**src/rtl/street_queue.sv**
```systemverilog
// ---------------------------------------------------------------------------
// street_queue : saturating car queue with a green-time departure timer
// Rev 1.0
// ---------------------------------------------------------------------------
`default_nettype none

module street_queue #(
  parameter int QW          = 4,
  parameter int PASS_CYCLES = 3
) (
  input  logic          clk,
  input  logic          reset,
  input  logic          arrive,
  input  logic          green,
  output logic [QW-1:0] count,
  output logic          sensor,
  output logic          ovf
);

  localparam logic [QW-1:0] FULL      = '1;
  localparam logic [7:0]    LAST_TICK = 8'(PASS_CYCLES - 1);

  logic [QW-1:0] r_count;
  logic [7:0]    r_timer;
  logic          r_ovf;
  logic          w_active;
  logic          w_depart;

  assign w_active = green && (r_count != '0);
  assign w_depart = w_active && (r_timer == LAST_TICK);

  always_ff @(posedge clk or posedge reset) begin
    if (reset) begin
      r_count <= '0;
      r_timer <= '0;
      r_ovf   <= 1'b0;
    end else begin
      // Timer only advances while a car is actually being served.
      if (w_active && !w_depart)
        r_timer <= r_timer + 8'd1;
      else
        r_timer <= '0;

      if (arrive && !w_depart) begin
        if (r_count == FULL)
          r_ovf <= 1'b1;
        else
          r_count <= r_count + QW'(1);
      end else if (!arrive && w_depart) begin
        r_count <= r_count - QW'(1);
      end
    end
  end

  assign count  = r_count;
  assign sensor = (r_count != '0);
  assign ovf    = r_ovf;

endmodule

`default_nettype wire

```
**config.mk**
```make
export PLATFORM = asap7
export DESIGN_NAME = street_queue
export DESIGN_NICKNAME = d
export VERILOG_FILES = /design/src/rtl/street_queue.sv
export SDC_FILE = /design/constraint.sdc
export NUM_CORES = 1
export LEC_CHECK = 0
export BUFFER_PORTS_ARGS = -buffer_cell BUFx2_ASAP7_75t_R
export CAP_MARGIN = 20
export CORE_AREA = 2 2 7.1 7.3
export CORNER = BC
export DETAILED_ROUTE_END_ITERATION = 10
export DIE_AREA = 0 0 9.1 9.3
export PLACE_DENSITY = 0.71
export SLEW_MARGIN = 20
export SYNTH_ARGS = -nofsm -noshare
export SYNTH_HDL_FRONTEND = slang
export SYNTH_SLANG_ARGS = --single-unit
```
**constraint.sdc**
```tcl
# times in ps, capacitances in fF
create_clock -name clk -period 450 [get_ports clk]
set_clock_uncertainty 20 [all_clocks]
set_input_delay 22.5 -clock clk [delete_from_list [all_inputs] [get_ports clk]]
set_output_delay 22.5 -clock clk [all_outputs]
set_load 2 [all_outputs]
```
# Word level (Yosys, flattened, before mapping)
# Index checks and enable logic that the tools add are counted.
# classes
add_sub_neg,3
mul,0
n_div,0
magnitude_cmp,0
n_eq_ne,3
shifts,0
mux,4
bitwise_logic,0
reduce_logical,11
# op_table
op,n
$mux W4,3
$add A8 B1 Y8 const B,1
$eq A8 B2 Y1 const B,1
$mux W8,1
$logic_and A1 B1 Y1,5
$add A4 B1 Y4 const B,1
$eq A4 B4 Y1 const B,1
$reduce_and A2 Y1,2
$reduce_bool A4 Y1,1
$sub A4 B1 Y4 const B,1
$logic_not A1 Y1,2
$ne A2 B2 Y1 const B,1
$reduce_bool A2 Y1,1
# totals
reg_bits,13
latchBits,0
ram_bits,0
mem_bits_ro,0
in_bits,4
output_inout_bits,6
wordCells,24
n_memories,0

# Depth between registers and ports, before layout
# Gate-level depths: netlist (run 1).
# depth
ltp_word,7
ltp_mapped,9
mapped_depth_nobuf,8

# Worst setup path before layout (run 1)
# Ideal clock, no wire load.
# synth_timing
path_kind,flip-flop to flip-flop
start,register r_timer[5]
end,"register r_count[2], in the netlist count[2]"
setup_ps,15.5
arrival_time_ps,200.5
t_required_ps,414.5
path_slack_ps,214.0
path_stages_with_launch,10
n_path_buf,1
period_less_slack_ps,236.0
cell_sequence,DFFASRHQNx1 AND4x1 AND5x2 AO21x1 BUFx6f FAx1 INVx1 NAND2x1 OAI22x1 XNOR2x1
# synth_between
elab_chain_len,6
elab_cells_between_ends,9
cone_classes,eq/ne: 2; mux: 1; reduce/logical: 6
# synth_lines
item,line,text
start: declaration,24,logic [7:0] r_timer;
start signal: assignment,40,r_timer <= r_timer + 8'd1;
$eq A8 B2 Y1 *,30,assign w_depart = w_active && (r_timer == LAST_TICK);
$logic_and A1 B1 Y1 *,30,
$logic_not A1 Y1,44,if (arrive && !w_depart) begin
$logic_and A1 B1 Y1,44,
$ne A2 B2 Y1 (no source line) / $reduce_bool A2 Y1 (equally long branches),--,
$reduce_and A2 Y1 (no source line),--,
end signal: assignment,48,r_count <= r_count + QW'(1);
end signal: assignment,50,r_count <= r_count - QW'(1);
end: declaration,23,logic [QW-1:0] r_count;
# Mark *: on every way between the ends. The rest lies on a longest branch, timed or not.
# A chain may end at the register's enable or synchronous reset.

# Worst setup path in the final report (run 1)
# layout_timing
start,"register r_count[1], in the netlist count[1]"
end,"register r_count[2], in the netlist count[2]"
# layout_between
elab_chain_len,7
elab_cells_between_ends,15
cone_classes,add/sub: 2; eq/ne: 2; mux: 3; reduce/logical: 8
# layout_lines
item,line,text
$reduce_bool A4 Y1,29,assign w_active = green && (r_count != '0);
$logic_and A1 B1 Y1,29,
$logic_and A1 B1 Y1,30,
$logic_not A1 Y1,44,
$logic_and A1 B1 Y1,44,
$ne A2 B2 Y1 (no source line) / $reduce_bool A2 Y1 (equally long branches),--,
$reduce_and A2 Y1 (no source line),--,
# Parallel ways exist; a longest one is shown, timed or not. The select of a mux whose other input is x is not followed.

==> impl_results.md, run 1 <==
* Status: complete, no violations
* Clock insertion delay at the later pin of the skew report at 30 ps
* Slew Viols, Final at 0
* Clock power frac at 18.3%
* Filler cells at 147
* Ant diodes at 0
* Post-cts sizing count at 0
* Top-area cell type share of the netlist area at 45.3%
* TritonCTS Buffers at 3
* CTS tree: built
* Crit-path slowest cell: DFFASRHQNx1
* First-pass GRT wire length at 296 um
* Die width at 9.10 um
* Final worst slack at 203 ps
* Top post-synthesis cells by count: 13 x DFFASRHQNx1, 12 x INVx1, 9 x AND3x1, 5 x NAND2x1
* Slew HR at 74.9%
* Async SR Flop Fraction at 100%
* Min-Delay Path Depth at 4
* Root Driver: BUFx2
* Switching share of power at 40.1%
* Largest net degree at the start of global routing at 14
* RSZ-0062 raised after global routing: false
* Hold crit path type: input pin to flip-flop
* Unique masters post-synth at 24
* Setup Total Neg Slack at 0 ps
* Register-to-register setup slack at 203 ps
* Synth Register Bits at 13
* Crit path max-delay family: simple AND/OR/NAND/NOR gates
* CP max FO at 9
* VDD IR max at 4140 uV
* Worst-margin pin slew at 80.2 ps
* DP Worst Slack at 207 ps
* WP data arrival at 244 ps
* Gp weighted congestion at 0.468
* H-tree Lvls at 1
* Vias in the first global route at 648
* Die height at 9.30 um
* Hold path startpoint: green
* Final HPWL DP at 139 um
* DR iter-0 viols at 8
* Layout area overhead at 24.4%
* Commonest register cell after synthesis: DFFASRHQNx1
* Worst path required time at 447 ps
* Largest cells by area after synthesis: DFFASRHQNx1 45%, AND3x1 7.2%, INVx1 4.8%, XOR2x2 4.4%, OAI21x1 4.3%
* Most common cell in the synthesized netlist: DFFASRHQNx1
* Initial core utilization at 42.2%
* Worst Hold End: r_timer[2]$_DFF_PP0_
* Clk slew on worst S/H paths at 17 ps
* Fmax at 4050 MHz
* Post-DP Area at 13.0 um2
* DR DRC count at 0
* Setup violators final at 0
* Yosys top cell by area: DFFASRHQNx1
* Post-synthesis instance total at 73
* CTS Sinks at 13
* TritonRoute pass-1 iters at 2
* Register area share after synthesis at 45.3%
* Startpoint types: flip-flop
* Core Rows at 19
* Sequential group share of total power at 39.6%
* Max clock buf depth at 2
* Total gr overflow at 0
* Minimum hold slack at 4.80 ps
* Compound-Gate Fraction of Synth Area at 11.5%
* Worst Path Buf+Inv at 1
* Gr usage total at 2.72%
* Post-synthesis simple-gate area fraction at 27.2%
* Via count at 708
* Yosys warning total at 1
* Hold Fails Final Rpt at 0
* CP endpoint kind: flip-flop
* Placed insts at 131
* Routed len/inst at 1.25 um
* Worst reg2reg path startpoint: count[1]$_DFFE_PP0P_
* Placeable Area at 25.8 um2
* Layout net count at 106
* Vias per cell at 5.13
* Period minus WS final at 247 ps
* CP Class: flip-flop to flip-flop
* CP peak stage delay at 58 ps
* FF-to-FF path depth at 8
* Logic pwr share at 42.1%
* Adder-cell share of the synthesized area at 1.88%
* Share of cells above drive strength 1 at 30.0%
* Syn_area_per_cell at 0.149 um2
* Pwr/cell area at 10500 nW/um2
* Largest family of logic cells by synthesized area: simple AND/OR/NAND/NOR gates
* Max_cap viols at 0
* I/O Buffers at 9
* Routed WL at 173 um
* Post-route cell area at 13.5 um2
* CP Depth at 8
* XOR/XNOR share of the synthesized area at 7.51%
* Boundary pin count at 10
* Worst-path cell chain: AND4x1, NOR2x2, AO21x1, FAx1, INVx1, NAND2x1, OAI22x1, XNOR2x1
* Die Area at 84.6 um2
* DRT antenna net count at 0
* Finished Layout Cells at 138
* Final period utilization at 54.9%
* P_sw at 0.0000568 W
* Crit Reg-Reg Endpoint: count[2]$_DFFE_PP0P_
* Post-Syn Area at 10.9 um2
* P_leak at 6.61 nW
* Pint at 0.0000849 W
cell usage in the layout, fill, tap and decap left out, drive strengths merged:
cell type / Yosys / layout
OAI21: 4 / 4
AND3: 9 / 9
OR3: 3 / 3
OA211: 1 / 1
BUF: 1 / 16
XNOR2: 2 / 2
AO21: 4 / 4
INV: 12 / 12
FA: 1 / 1
AOI211: 1 / 1
AND2: 5 / 5
TIEHI: 1 / 13
XOR2: 3 / 3
AND5: 1 / 1
OR4: 2 / 2
OR2: 1 / 1
DFFASRHQN: 13 / 13
AND4: 2 / 2
OAI22: 1 / 1
NAND2: 5 / 5
NOR2: 1 / 1
state kept, by name, indices dropped and copies added, names as in the netlist:
signal,count
r_timer,8
count,4
ovf,1
timing repair:
| item | in CTS | in global routing |
|---|---|---|
| hold buffers | 3 | 0 |
| setup buffers | 0 | 0 |
| hold endpoints to repair | 14 | 0 |
layer usage:
metal  wire (um)  global-route usage (%)
M7             0                       0
M4            13                    1.14
M5             6                    1.24
M3            82                    5.04
M6             0                       0
M2            70                    5.91
through the flow:
step | utilization (%) | power [W]
2_1_floorplan | - | 0.000106
3_3_place_gp | 50.5 | 0.000116
3_5_place_dp | 50.5 | 0.000117
4_1_cts | 52.5 | 0.000143
5_1_grt | 52.5 | 0.000147
6_report | 52.5 | 0.000142
final cells by class:
cell class / instances / area, um2 / share of cell area, %
clock buffer: 4 / 0.292 / 2.16
sequential: 13 / 4.93 / 36.4
inverter: 12 / 0.525 / 3.88
timing repair buffer: 12 / 0.875 / 6.47
tap: 38 / 1.11 / 8.19
tie: 13 / 0.569 / 4.20
multi-input combinational: 46 / 5.23 / 38.7
worst register-to-register path: cells and delay by family (launching register included):
family | cells | stage delay (ps)
simple gates | 3 | 67
flops | 1 | 58
compound gates | 2 | 41
fa+ha+maj | 1 | 26
buf+inv | 1 | 11
xor+xnor | 1 | 10
kinds of logic after synthesis:
kind of cell,Yosys count
AO/OA/AOI/OAI,11
buffers and inverters,13
other,1
flip-flops,13
AND/OR/NAND/NOR,29
adder cells (fa/ha/maj),1
XOR/XNOR,5
power groups by stage:
stage / sequential (W) / clock, W / combinational (W)
after global placement: 0.0000568 / 0 / 0.0000589
after CTS: 0.0000561 / 0.0000263 / 0.0000604
final: 0.0000561 / 0.0000259 / 0.0000597
after floorplan: 0.0000551 / 0 / 0.0000508
after detailed placement: 0.0000571 / 0 / 0.0000595
after global routing: 0.0000571 / 0.0000277 / 0.0000625
worst max path at each step:
stage	start	endpoint	slack [ps]
after floorplan	r_timer[5]$_DFF_PP0_	count[2]$_DFFE_PP0P_	214
after global placement	count[0]$_DFFE_PP0P_	count[2]$_DFFE_PP0P_	208
after detailed placement	count[1]$_DFFE_PP0P_	count[2]$_DFFE_PP0P_	207
after CTS	count[1]$_DFFE_PP0P_	count[2]$_DFFE_PP0P_	204
after global routing	count[0]$_DFFE_PP0P_	count[2]$_DFFE_PP0P_	196
final	count[1]$_DFFE_PP0P_	count[2]$_DFFE_PP0P_	203
Power figures use the tool's default switching activity.
==> inputs of run 2 (changes only) <==
--- a/config.mk
+++ b/config.mk
@@ -5,13 +5,14 @@
 export SDC_FILE = /design/constraint.sdc
 export NUM_CORES = 1
 export LEC_CHECK = 0
+export ABC_AREA = 1
 export BUFFER_PORTS_ARGS = -buffer_cell BUFx2_ASAP7_75t_R
 export CAP_MARGIN = 20
-export CORE_AREA = 2 2 7.1 7.3
+export CORE_AREA = 2 2 9.3 6.6
 export CORNER = BC
 export DETAILED_ROUTE_END_ITERATION = 10
-export DIE_AREA = 0 0 9.1 9.3
-export PLACE_DENSITY = 0.71
+export DIE_AREA = 0 0 11.3 8.6
+export PLACE_DENSITY = 0.72
 export SLEW_MARGIN = 20
 export SYNTH_ARGS = -nofsm -noshare
 export SYNTH_HDL_FRONTEND = slang
==> constraint.sdc (replaced) <==
# times in ps, capacitances in fF
create_clock -name clk -period 250 [get_ports clk]
set_clock_uncertainty 20 [all_clocks]
set_input_delay 12.5 -clock clk [delete_from_list [all_inputs] [get_ports clk]]
set_output_delay 12.5 -clock clk [all_outputs]
set_load 2 [all_outputs]
==> run 2 against run 1 <==
Compared with the run above:
- critical path depth unchanged
- design area increased by 25%
- via count increased by 28%
- area after synthesis increased by 27%
- global-route usage increased by 0.71 points
- sequential share of layout area decreased by 7.3 points
- sequential power increased by 120%
- non-clock buffer count increased by 4
- utilization increased by 1.7 points
- hold slack improved by 1.7 ps
- power increased to 2.9 times the previous value
- cell count increased by 25%
- critical endpoint unchanged
- highest routed layer unchanged
==> impl_results.md, run 2 <==
* Status: complete, no violations
* Slew HR at 78.3%
* Pwr/cell area at 24400 nW/um2
* Most common cell in the synthesized netlist: INVx1
* Vias in the first global route at 894
* DR DRC count at 0
* Sequential group share of total power at 30.3%
* Max reg flops at 8
* Setup violators final at 0
* Layout net count at 146
* Largest net degree at the start of global routing at 12
* Startpoint types: flip-flop
* Clock insertion delay at the later pin of the skew report at 32 ps
* P_sw at 0.000198 W
* Post-route cell area at 16.9 um2
* Die height at 8.60 um
* Die Area at 97.2 um2
* Fmax at 4350 MHz
* Max clock buf depth at 2
* Post-synthesis instance total at 108
* Setup Total Neg Slack at 0 ps
* Top post-synthesis cells by count: 21 x INVx1, 15 x NOR2x1, 13 x DFFASRHQNx1, 12 x NAND2x1, 8 x NAND2x2
* Unique masters post-synth at 22
* Yosys warning total at 1
* Pint at 0.000215 W
* Yosys top cell by area: DFFASRHQNx1
* CTS Sinks at 13
* Hold Fails Final Rpt at 0
* WP data arrival at 228 ps
* Final HPWL DP at 207 um
* Largest reg by FF count: r_timer
* CP max FO at 5
* Max_cap viols at 0
* FF-to-FF path depth at 8
* Min-Delay Path Depth at 5
* Largest cells by area after synthesis: DFFASRHQNx1 36%, NOR2x1 9.5%, NAND2x2 8.4%, NAND2x1 7.6%, INVx1 6.6%
* RSZ-0062 raised after global routing: false
* Slew Viols, Final at 0
* Via count at 909
* Layout area overhead at 22.3%
* Top-area cell type share of the netlist area at 35.6%
* CTS tree: built
* Gp weighted congestion at 0.558
* CP Class: flip-flop to flip-flop
* DR iter-0 viols at 14
* H-tree Lvls at 1
* Worst path required time at 249 ps
* CP endpoint kind: flip-flop
* Clock power frac at 17.2%
* Boundary pin count at 10
* Routed len/inst at 1.42 um
* Register-to-register setup slack at 20 ps
* Placeable Area at 31.3 um2
* First-pass GRT wire length at 420 um
* Post-DP Area at 16.1 um2
* I/O Buffers at 9
* Ant diodes at 0
* Worst Setup SP: count[3]$_DFFE_PP0P_
* Final period utilization at 91.9%
* Crit Reg-Reg Endpoint: count[2]$_DFFE_PP0P_
* Worst reg2reg path startpoint: count[3]$_DFFE_PP0P_
* Routed WL at 244 um
* Register area share after synthesis at 35.6%
* P_leak at 8.67 nW
* Period minus WS final at 230 ps
* VDD IR max at 5720 uV
* TritonCTS Buffers at 3
* Async SR Flop Fraction at 100%
* TritonRoute pass-1 iters at 2
* Syn_area_per_cell at 0.128 um2
* Total gr overflow at 0
* Switching share of power at 47.9%
* Filler cells at 183
* Commonest register cell after synthesis: DFFASRHQNx1
* Share of cells above drive strength 1 at 28.6%
* Worst-margin pin slew at 69.4 ps
* DRT antenna net count at 0
* Gr usage total at 3.43%
* Die width at 11.3 um
* Sequential cell area at 4.93 um2
* Post-Syn Area at 13.9 um2
* Leading cell types in the layout, fill and taps excluded: 21 x INVx1, 18 x BUFx2, 15 x NOR2x1, 13 x DFFASRHQNx1, 13 x TIEHIx1
* Core Rows at 16
* Vias per cell at 5.28
* Hold crit path type: input pin to flip-flop
* Initial core utilization at 44.3%
* Logic pwr share at 52.5%
* Clk slew on worst S/H paths at 19 ps
* Multi-input logic area at 7.77 um2
* Commonest non-fill, non-tap cell in the layout: INVx1
* Root Driver: BUFx2
* Final Power at 0.000413 W
* Critical path endpoint: count[2]$_DFFE_PP0P_
* Synth Register Bits at 13
[run 2: changes by cell type in the layout (fill, tap and decap cells not counted), moves of 4 or more]
| cell | delta |
|---|---|
| AOI21x1 | +4 |
| NAND2x1 | +7 |
| NAND2x2 | +8 |
| NOR2x1 | +15 |
| INVx1 | +9 |
[run 2: worst max-delay path: stages, from the launching register on]
cell,delay (ps)
DFFASRHQNx1,61
NAND2x2,15
OAI21x1,21
OAI21x1,21
FAx1,22
XNOR2x1,24
INVx2,8
OAI21x1,11
NAND2x2,11
[run 2: worst min path at each step]
stage,startpoint,endpoint
finish,arrive,count[1]$_DFFE_PP0P_
CTS,arrive,count[1]$_DFFE_PP0P_
global route,arrive,count[1]$_DFFE_PP0P_
global placement,reset,r_timer[2]$_DFF_PP0_
floorplan,reset,count[0]$_DFFE_PP0P_
detailed placement,reset,r_timer[2]$_DFF_PP0_
[run 2: cell type report]
type / instances / area share (%)
Multi-Input combinational cell: 70 / 45.9
Sequential cell: 13 / 29.1
Timing Repair Buffer: 16 / 6.97
Inverter: 24 / 6.54
Tap cell: 32 / 5.51
Tie cell: 13 / 3.36
Clock buffer: 4 / 2.67
[run 2: power groups by stage]
stage	registers (W)	clock network, W	logic (W)
6_report	0.000125	0.0000712	0.000217
3_5_place_dp	0.000127	0	0.000216
4_1_cts	0.000125	0.0000720	0.000219
3_3_place_gp	0.000126	0	0.000215
2_1_floorplan	0.000124	0	0.000181
5_1_grt	0.000127	0.0000746	0.000229
[run 2: through the flow]
step                setup WS (ps)  instances  hold WS (ps)  util, %
floorplan                    13.4        120         -4.95        -
global route                 13.5        172          6.00     54.2
finish                       20.2        172          6.49     54.2
CTS                          21.9        172          5.99     54.2
detailed placement           23.6        162          12.6     51.4
global placement             26.0        162          12.2     51.4
[run 2: cells by family after synthesis]
logic type / Yosys count / share of synthesized area, %
compound gates: 11 / 8.84
xor+xnor: 4 / 4.84
fa+ha+maj: 1 / 1.47
buf+inv: 24 / 8.00
flops: 13 / 35.6
other cells: 1 / 0.316
simple gates: 54 / 40.9
[run 2: layer usage]
metal | vias up | GRT usage (%) | wire length [um]
M1 | 368 | - | -
M2 | 490 | 7.66 | 103
M4 | 11 | 1.69 | 21
M6 | 0 | 0 | 0
M7 | - | 0 | 0
M5 | 0 | 1.30 | 9
M3 | 40 | 6.18 | 110
[run 2: what timing repair did]
item,4_1_cts,5_1_grt
resized for setup,0,0
setup buffers,0,0
hold buffers,6,0
endpoints found under the hold margin,17,0
endpoints found under the setup margin,0,0
==> inputs of run 3 (changes only) <==
--- a/config.mk
+++ b/config.mk
@@ -13,6 +13,7 @@
 export DETAILED_ROUTE_END_ITERATION = 10
 export DIE_AREA = 0 0 11.3 8.6
 export PLACE_DENSITY = 0.72
+export SETUP_SLACK_MARGIN = 30.0
 export SLEW_MARGIN = 20
 export SYNTH_ARGS = -nofsm -noshare
 export SYNTH_HDL_FRONTEND = slang
==> run 3 against run 2 <==
Compared with the run above:
- sequential share of layout area fell by 2.2 points
- utilization rose by 4.4 points
- flip-flop and latch count did not move
- via count rose by 8.8%
- sequential power fell by 9%
- critical path depth did not move
- clock power barely moved
- highest routed layer unchanged
==> impl_results.md, run 3 (synthesized netlist as in run 2, its figures left out) <==
* Status: complete, no violations
* Final period utilization at 86.6%
* Period minus WS final at 216 ps
* Max_cap viols at 0
* Hold Fails Final Rpt at 0
* WP data arrival at 216 ps
* Vias per cell at 5.29
* Setup violators final at 0
* Sequential cell area at 4.93 um2
* Total gr overflow at 0
* CTS tree: built
* Largest net degree at the start of global routing at 9
* First-pass GRT wire length at 450 um
* CP Class: flip-flop to flip-flop
* Most used cell, CP: NOR2x1
* Worst-margin pin slew at 53.6 ps
* Multi-input logic area at 7.79 um2
* Initial core utilization at 44.3%
* Die width at 11.3 um
* Core Rows at 16
* Max clock buf depth at 2
* Filler cells at 181
* CTS Sinks at 13
* Boundary pin count at 10
* Die Area at 97.2 um2
* CP peak stage delay at 55 ps
* Root Driver: BUFx2
* Setup Total Neg Slack at 0 ps
* Crit-path slowest cell: DFFASRHQNx1
* Max reg flops at 8
* DRT antenna net count at 0
* Startpoint types: flip-flop
* Routed len/inst at 1.40 um
* H-tree Lvls at 1
* Slew Viols, Final at 0
* Layout net count at 161
* Placed insts at 162
* Routed WL at 262 um
* Hold crit path type: input pin to asynchronous set/reset pin
* DR iter-0 viols at 12
* Gp weighted congestion at 0.528
* Ant diodes at 0
* DR DRC count at 0
* Slew HR at 83.3%
* Finished Layout Cells at 187
* Layout area overhead at 32.3%
* Commonest non-fill, non-tap cell in the layout: INVx1
* TritonRoute pass-1 iters at 2
* Clock insertion delay at the later pin of the skew report at 32 ps
* Largest reg by FF count: r_timer
* P_leak at 10.3 nW
* Share of cells above drive strength 1 at 36.1%
* Gr usage total at 3.66%
* Die height at 8.60 um
* RSZ-0062 raised after global routing: true
* Placeable Area at 31.3 um2
* Vias in the first global route at 949
* Via count at 989
* Clk slew on worst S/H paths at 20 ps
* Worst Path Buf+Inv at 1
* Final HPWL DP at 198 um
* Worst path required time at 249 ps
* CP endpoint kind: flip-flop
* VDD IR max at 5740 uV
* Pwr/cell area at 25300 nW/um2
* Minimum hold slack at 4.58 ps
* Fmax at 4620 MHz
* Crit path max-delay family: simple AND/OR/NAND/NOR gates
* Worst-path cell chain: BUFx3, NOR2x1, AND2x2, NAND2x1, NOR2x1, AND3x2, XOR2x2, NOR2x1
* Leading cell types in the layout, fill and taps excluded: 21 x INVx1, 18 x BUFx2, 15 x NOR2x1, 15 x BUFx3
* I/O Buffers at 9
* CP max FO at 4
* TritonCTS Buffers at 3
[run 3: cell types whose count changed in the layout (fill, tap and decap cells not counted), sizes merged]
cell	change
BUF	+15
[run 3: what timing repair did]
| item | in CTS | in global routing |
|---|---|---|
| pin swaps | 1 | 7 |
| gates resized for setup | 0 | 1 |
| endpoints found under the hold margin | 17 | 0 |
| setup buffers | 9 | 6 |
| hold buffers | 6 | 0 |
| setup endpoints to repair | 2 | 3 |
[run 3: routing by layer]
layer	routed length, um	track usage (%)	up-vias
M1	-	-	399
M2	108	8.55	533
M3	121	6.34	46
M4	22	1.56	11
M5	10	1.51	0
M6	0	0	0
M7	0	0	-
[run 3: final cells by class]
| class | count | share of cell area (%) |
|---|---|---|
| Timing Repair Buffer | 31 | 13.9 |
| Tap cell | 32 | 5.09 |
| Tie cell | 13 | 3.10 |
| Clock buffer | 4 | 2.47 |
| Inverter | 24 | 6.05 |
| Multi-Input combinational cell | 70 | 42.5 |
| Sequential cell | 13 | 26.9 |
[run 3: tightest hold or removal path, delay by kind of cell]
family,cells,cell delay [ps]
buffers and inverters,5,68
[run 3: through the flow]
stage               setup WS, ps  area, um2  utilization [%]  total power (W)
floorplan                   20.5       14.4                -         0.000305
global placement            27.6       16.1             51.4         0.000341
detailed placement          25.1       16.1             51.4         0.000344
CTS                         29.3       17.8             56.9         0.000449
global route                27.4       18.3             58.6         0.000484
finish                      33.6       18.3             58.6         0.000464
[run 3: final timing paths]
check	from	to	slack, ps	cells past startpoint
max reg2reg	r_timer[0]$_DFF_PP0_	r_timer[7]$_DFF_PP0_	34	8
min	reset	r_timer[5]$_DFF_PP0_	5	5
min reg2reg	ovf$_DFFE_PP0P_	ovf$_DFFE_PP0P_	17	1
max in group asynchronous	reset	ovf$_DFFE_PP0P_	163	6
min in group clk	green	r_timer[0]$_DFF_PP0_	6	5
max	r_timer[0]$_DFF_PP0_	r_timer[7]$_DFF_PP0_	34	8
[run 3: report_power, final]
part           switching, W  total (W)  internal, W
logic              0.000156   0.000279     0.000123
clock network     0.0000284  0.0000714    0.0000430
registers         0.0000260   0.000114    0.0000883
